--- config.mk ---
export PLATFORM = ihp-sg13g2
export DESIGN_NAME = hazard_scoreboard
export DESIGN_NICKNAME = d
export VERILOG_FILES = /design/src/rtl/hazard_pkg.sv /design/src/rtl/hazard_match.sv /design/src/rtl/hazard_scoreboard.sv
export SDC_FILE = /design/constraint.sdc
export NUM_CORES = 1
export LEC_CHECK = 0
export BUFFER_PORTS_ARGS = -buffer_cell sg13g2_buf_2
export CAP_MARGIN = 20
export CORE_ASPECT_RATIO = 0.6
export CORE_MARGIN = 24
export CORE_UTILIZATION = 40
export DETAILED_ROUTE_END_ITERATION = 10
export SKIP_CTS_REPAIR_TIMING = 1
export SKIP_LAST_GASP = 1
export SYNTH_ARGS = -nofsm -noshare
export SYNTH_HDL_FRONTEND = slang
export SYNTH_SLANG_ARGS = --single-unit
--- constraint.sdc ---
create_clock -name clock -period 3.3 [get_ports clock]
set_input_delay 0.33 -clock clock [delete_from_list [all_inputs] [get_ports clock]]
set_output_delay 0.33 -clock clock [all_outputs]
set_load 0.05 [all_outputs]
--- src/rtl/hazard_pkg.sv ---
// -----------------------------------------------------------------------------
// hazard_pkg
// Shared definitions for the hazard scoreboard:
//   - FWD_REGFILE     : forwarding select value meaning "read the register file"
//   - entry_ctrl_t    : control fields of one tracker entry (valid/write/load)
//   - BUBBLE_CTRL     : control fields of an empty pipeline slot
//   - clog2()         : constant helper for deriving select widths
// The destination field width depends on the REG_AW parameter of the user, so
// it is kept beside the control struct rather than inside it.
// -----------------------------------------------------------------------------
package hazard_pkg;

    localparam int FWD_REGFILE = 0;

    typedef struct packed {
        logic v;   // slot holds a real instruction
        logic w;   // instruction writes a register
        logic m;   // instruction is a load
    } entry_ctrl_t;

    localparam entry_ctrl_t BUBBLE_CTRL = '{v: 1'b0, w: 1'b0, m: 1'b0};

    // Ceiling log2, never less than 1 so a select port is always at least 1 bit.
    function automatic int clog2(input int value);
        int result;
        result = 0;
        for (int v = value - 1; v > 0; v = v >> 1) begin
            result = result + 1;
        end
        if (result < 1) begin
            result = 1;
        end
        return result;
    endfunction

endpackage

--- src/rtl/hazard_match.sv ---
// -----------------------------------------------------------------------------
// hazard_match
// Combinational priority match of one source operand against the in-flight
// producers. The youngest matching producer wins; its position p yields the
// forwarding select p+1 (the position it will occupy next cycle). A match on a
// load that has not yet passed the memory stage raises load_hazard.
//
// Ports:
//   src          in  REG_AW           source register of the ID instruction
//   uses         in  1                ID instruction actually reads src
//   ctrl         in  (DEPTH-1) x ctrl control fields, positions 0..DEPTH-2
//   dest         in  (DEPTH-1) x REG_AW destination fields, same positions
//   sel          out SEL_W            forwarding select (0 = register file)
//   load_hazard  out 1                youngest match is a not-yet-ready load
// -----------------------------------------------------------------------------
module hazard_match
    import hazard_pkg::*;
#(
    parameter int REG_AW    = 5,
    parameter int DEPTH     = 3,
    parameter int MEM_STAGE = 1,
    parameter int SEL_W     = clog2(DEPTH + 1)
) (
    input  logic [REG_AW-1:0]                 src,
    input  logic                              uses,
    input  entry_ctrl_t [DEPTH-2:0]           ctrl,
    input  logic        [DEPTH-2:0][REG_AW-1:0] dest,
    output logic [SEL_W-1:0]                  sel,
    output logic                              load_hazard
);

    // NOTE: every output gets a default before the loop, so no path leaves
    // them unassigned and no latch is inferred.
    always_comb begin
        sel         = SEL_W'(FWD_REGFILE);
        load_hazard = 1'b0;
        // Walk oldest to youngest so the youngest match is the final write.
        for (int p = DEPTH - 2; p >= 0; p--) begin
            if (uses && (src != '0) && ctrl[p].v && ctrl[p].w && (dest[p] == src)) begin
                sel         = SEL_W'(p + 1);
                load_hazard = ctrl[p].m && ((p + 1) <= MEM_STAGE);
            end
        end
    end

endmodule

--- src/rtl/hazard_scoreboard.sv ---
// -----------------------------------------------------------------------------
// hazard_scoreboard
// Hazard detection and forwarding controller for the pipelined MIPS datapath.
// Tracks destination registers of instructions in the post-decode stages,
// produces registered forwarding selects for the next EX cycle, a load-use
// stall and branch flush, and saturating counters of stall/flush cycles.
//
// Ports:
//   clock         in  1       system clock, rising edge
//   reset         in  1       synchronous active-high reset
//   id_valid      in  1       ID stage holds a real instruction
//   id_rs/id_rt   in  REG_AW  source registers A/B of the ID instruction
//   id_uses_rs/rt in  1       ID instruction reads rs/rt
//   id_reg_write  in  1       ID instruction writes a register
//   id_mem_read   in  1       ID instruction is a load
//   id_dest       in  REG_AW  ID destination register
//   branch_taken  in  1       branch resolved taken this cycle
//   stall         out 1       comb: hold PC and IF/ID, bubble into ID/EX
//   flush         out 1       comb: clear IF/ID (equals branch_taken)
//   fwd_a/fwd_b   out SEL_W   registered EX operand source, 0 = register file,
//                             k = result at tracker position k
//   stall_count   out CNT_W   saturating count of stall cycles
//   flush_count   out CNT_W   saturating count of flush cycles
// -----------------------------------------------------------------------------
module hazard_scoreboard
    import hazard_pkg::*;
#(
    parameter int REG_AW    = 5,
    parameter int DEPTH     = 3,
    parameter int MEM_STAGE = 1,
    parameter int CNT_W     = 16,
    parameter int SEL_W     = clog2(DEPTH + 1)
) (
    input  logic              clock,
    input  logic              reset,
    input  logic              id_valid,
    input  logic [REG_AW-1:0] id_rs,
    input  logic [REG_AW-1:0] id_rt,
    input  logic              id_uses_rs,
    input  logic              id_uses_rt,
    input  logic              id_reg_write,
    input  logic              id_mem_read,
    input  logic [REG_AW-1:0] id_dest,
    input  logic              branch_taken,
    output logic              stall,
    output logic              flush,
    output logic [SEL_W-1:0]  fwd_a,
    output logic [SEL_W-1:0]  fwd_b,
    output logic [CNT_W-1:0]  stall_count,
    output logic [CNT_W-1:0]  flush_count
);

    // Position DEPTH-1 is written back through the register file and is never
    // a forwarding candidate, so only positions 0..DEPTH-2 are held in flops.
    localparam int TRACK = DEPTH - 1;

    entry_ctrl_t [TRACK-1:0]             ctrl_q;
    logic        [TRACK-1:0][REG_AW-1:0] dest_q;

    logic [SEL_W-1:0] sel_a;
    logic [SEL_W-1:0] sel_b;
    logic             haz_a;
    logic             haz_b;
    logic             issue;

    hazard_match #(
        .REG_AW    (REG_AW),
        .DEPTH     (DEPTH),
        .MEM_STAGE (MEM_STAGE),
        .SEL_W     (SEL_W)
    ) u_match_a (
        .src         (id_rs),
        .uses        (id_uses_rs),
        .ctrl        (ctrl_q),
        .dest        (dest_q),
        .sel         (sel_a),
        .load_hazard (haz_a)
    );

    hazard_match #(
        .REG_AW    (REG_AW),
        .DEPTH     (DEPTH),
        .MEM_STAGE (MEM_STAGE),
        .SEL_W     (SEL_W)
    ) u_match_b (
        .src         (id_rt),
        .uses        (id_uses_rt),
        .ctrl        (ctrl_q),
        .dest        (dest_q),
        .sel         (sel_b),
        .load_hazard (haz_b)
    );

    // A taken branch squashes the ID instruction, so it overrides any stall.
    assign stall = id_valid & (haz_a | haz_b) & ~branch_taken;
    assign flush = branch_taken;
    assign issue = id_valid & ~stall & ~branch_taken;

    // NOTE: sequential state uses non-blocking assignments so every flop
    // samples pre-edge values, which the tracker shift relies on.
    always_ff @(posedge clock) begin
        if (reset) begin
            // NOTE: the tracker is reset too: stale valid bits would raise
            // phantom stalls and forwards after reset.
            ctrl_q      <= '0;
            dest_q      <= '0;
            fwd_a       <= SEL_W'(FWD_REGFILE);
            fwd_b       <= SEL_W'(FWD_REGFILE);
            stall_count <= '0;
            flush_count <= '0;
        end else begin
            ctrl_q[0] <= issue ? '{v: 1'b1, w: id_reg_write, m: id_mem_read} : BUBBLE_CTRL;
            dest_q[0] <= issue ? id_dest : '0;
            for (int i = 1; i < TRACK; i++) begin
                ctrl_q[i] <= ctrl_q[i-1];
                dest_q[i] <= dest_q[i-1];
            end

            // A bubble entering EX must read the register file.
            fwd_a <= issue ? sel_a : SEL_W'(FWD_REGFILE);
            fwd_b <= issue ? sel_b : SEL_W'(FWD_REGFILE);

            if (stall && (stall_count != '1)) begin
                stall_count <= stall_count + CNT_W'(1);
            end
            if (branch_taken && (flush_count != '1)) begin
                flush_count <= flush_count + CNT_W'(1);
            end
        end
    end

endmodule

==> metrics.md <==
| Metric | Value |
|---|---|
| Clk sinks | `51` |
| Well Taps | `0` |
| Synth-to-layout area growth | `22.9%` |
| Post-Layout Inst Area | `~6000 um2` |
| First-pass GRT wire length | `around 15000 um` |
| Starting Density | `between 40 and 50%` |
| Post-route ant nets | `0` |
| Drt wl/cell | `around 22 um` |
| Max-fanout violation count | `0` |
| Filler Cells Inserted | `706` |
| Max H-tree Level | `3` |
| RSZ-0062 raised after global routing | `false` |
| Synth Register Bits | `about 50` |
| Sequence of cells on the critical path | `buf_2, nor4_1, a221oi_1, a22oi_1, buf_1, buf_1, nor2_1, buf_2` |
| Worst-Margin Slew | `~350 ps` |
| Max cap viols | `0` |
| # diodes | `0` |
| Pwr Density | `~210 nW/um2` |
| Hold Path End | `ctrl_q[5]` |
| Post-synthesis cell count | `300` |
| DRT Wirelength | `9440 um` |
| Yosys warning count | `1` |
| Worst min path class | `reg -> reg` |
| Fmax | `0.528 GHz` |
| Global route overflow | `0` |
| Final nets | `between 400 and 500` |
| Startpoint types | `input port` |
| Reg clk slew, reported paths | `about 30 ps` |
| DP HPWL | `approximately 7600 um` |
| Most common cell after layout, fill and taps aside | `buf_2` |
| Final Cycle Share | `57.4%` |
| Vias | `between 2000 and 2500` |
| Final Critical Period | `1890 ps` |
| Comb power frac | `under 10%` |
| Clock buffer depth | `2` |
| Metal2 wire length | `4530 um` |
| Cells after DPL | `roughly 410` |
| Setup Crit Path Kind | `in -> out` |
| Uppermost layer routed | `Metal4` |
| Fin. max-slew vios | `0` |
| Final Hold Viols | `0` |
| Rel. slew slack | `a little under nine tenths` |
| IO Pins | `between 60 and 70` |
| Pleak | `between 300 and 400 nW` |
| Slowest CP cell | `nor4_1` |
| Full die area | `25700 um2` |
| P_sw | `between 0.00015 and 0.0002 W` |
| CTS buffer count | `9` |
| Vias/cell | `around 5.3` |
| Flop pwr share | `67.4%` |
| Status | `finished clean` |
| Crit path DAT | `roughly 1600 ps` |
| GRT Total Usage | `under 10%` |
| DR iter-0 viols | `about 170` |
| Critical R2R Launch | `dest_q[0]` |
| Largest stage delay on the critical path | `about 230 ps` |
| Setup crit end kind | `primary output` |
| Vias in the first global route | `around 2300` |
| Row count | `22` |
| Final Setup Violations | `0` |
| CP max FO | `8` |
| Routed length on Metal3 | `4750 um` |
| Reg2reg end | `stall_count[9]` |
| Synth Cell Area | `between 4000 and 5000 um2` |
| Later-pin clock latency in the skew report | `170 ps` |
| Most frequent cells in the layout | `buf_2, dfrbpq_1, tiehi` |
| Metal4 WL | `165 um` |
| Residual DRC count | `0` |
| Largest net degree at the start of global routing | `9` |
| Root buffer cell | `buf_8` |
| Clock Power Share | `between 20 and 30%` |
| Die extent in y | `roughly 130 um` |
| CP Data Required Time | `around 3000 ps` |
| Final Non-Filler Cells | `between 400 and 500` |
| CTS tree | `done` |
| PortBufs | `60` |
| Setup tns final | `0 ps` |
| Setup crit start | `id_rt[2]` |
| FF-to-FF setup slack | `approximately 1700 ps` |
| Finished Core Util | `51.0%` |
| Setup Skew | `approximately 3.4 ps` |
| Die X | `between 150 and 200 um` |
| Total iterations of the first detailed-routing run | `4` |
| Register area share after synthesis | `around 50%` |
| Crit path max-delay family | `buffers and inverters` |
| Placement Cell Area | `5840 um2` |
| Internal | `between 0.001 and 0.0015 W` |
| Reg2Reg Depth | `7` |
| Switching fraction of total power | `14.9%` |
| Post-synth cell types | `31` |
| Worst vdd ir | `about 3200 uV` |
| Placer congestion estimate | `slightly above 0.5` |
| Buffers & Inverters on Critical Path | `4` |
| Initial antenna violation count | `0` |
| Hold Path Depth | `1` |
| Core area | `11900 um2` |
| Avg Inst Size Synth | `around 17 um2` |
| Worst hold start | `ctrl_q[2]` |
| Fraction of layout cells with a size suffix above 1 | `17.4%` |
[through the flow]
stage	hold WS, ps	total power (W)	setup slack [ps]
3_5_place_dp	279	0.000908	1420
6_report	286	0.00126	1410
2_1_floorplan	261	0.000888	1710
4_1_cts	287	0.00127	1420
3_3_place_gp	279	0.000907	1490
5_1_grt	291	0.00130	1340
[area by class of cell]
| cell class | instances | area [um2] | share of cell area, % |
|---|---|---|---|
| timing repair buffer | 72 | 631 | 10.4 |
| inverter | 29 | 158 | 2.59 |
| clock buffer | 9 | 212 | 3.49 |
| sequential | 51 | 2500 | 41.1 |
| tie | 51 | 370 | 6.08 |
| clock inverter | 5 | 27.2 | 0.447 |
| multi-input combinational | 209 | 2190 | 35.9 |
[sequential cells by signal, summed over array words and instances (netlist names)]
signal,flops
flush_count,16
fwd_a,2
fwd_b,2
dest_q,10
stall_count,16
ctrl_q,5
[per-layer routing]
layer | vias up | track usage [%]
Metal1 | 1253 | -
Metal2 | 977 | 11.3
Metal3 | 38 | 9.07
Metal4 | 0 | 0
Metal5 | - | 0
[worst max-delay path by stage]
stage             to  cells after the start
2_1_floorplan  stall                      5
5_1_grt        stall                      8
3_5_place_dp   stall                      8
4_1_cts        stall                      8
3_3_place_gp   stall                      8
6_report       stall                      8
[Yosys cell counts]
cell type | n | area (um2)
nor3_2 | 1 | 16.3
a21oi_1 | 12 | 109
buf_1 | 6 | 43.5
or2_2 | 1 | 10.9
nor4_1 | 15 | 163
tiehi | 1 | 7.26
or3_2 | 2 | 29.0
xnor2_1 | 4 | 58.1
a21o_1 | 2 | 25.4
nand2_1 | 13 | 94.3
and4_1 | 3 | 43.5
inv_1 | 29 | 158
o21ai_1 | 13 | 118
a22oi_1 | 1 | 10.8
or4_1 | 2 | 29.0
or2_1 | 3 | 27.2
nand4_1 | 12 | 131
mux2_1 | 14 | 254
xor2_1 | 18 | 261
buf_4 | 2 | 29.0
a221oi_1 | 2 | 29.0
nor2b_1 | 25 | 227
dfrbpq_1 | 51 | 2500
dlygate4sd2_1 | 2 | 29.0
or3_1 | 1 | 12.7
and2_1 | 6 | 54.4
nor2_1 | 34 | 247
nor2_2 | 1 | 10.9
and3_1 | 2 | 25.4
nor3_1 | 8 | 72.6
nand3_1 | 14 | 127
[kinds of logic after synthesis]
| family | count (synthesis) | share of synthesized area (%) |
|---|---|---|
| muxes | 14 | 5.13 |
| buffers and inverters | 39 | 5.24 |
| other | 1 | 0.147 |
| DFF | 51 | 50.5 |
| and+or+nand+nor | 143 | 26.7 |
| AOI/OAI and AO/OA | 30 | 5.90 |
| xor gates and xnor gates | 22 | 6.45 |
[power by group through the flow]
stage	clock network, W	logic (W)	registers (W)
floorplan	0	0.0000307	0.000857
finish	0.000356	0.0000539	0.000847
detailed placement	0	0.0000530	0.000855
global route	0.000392	0.0000607	0.000847
global placement	0	0.0000515	0.000855
CTS	0.000369	0.0000531	0.000847
Note: power is estimated with default switching activity, not from simulation.
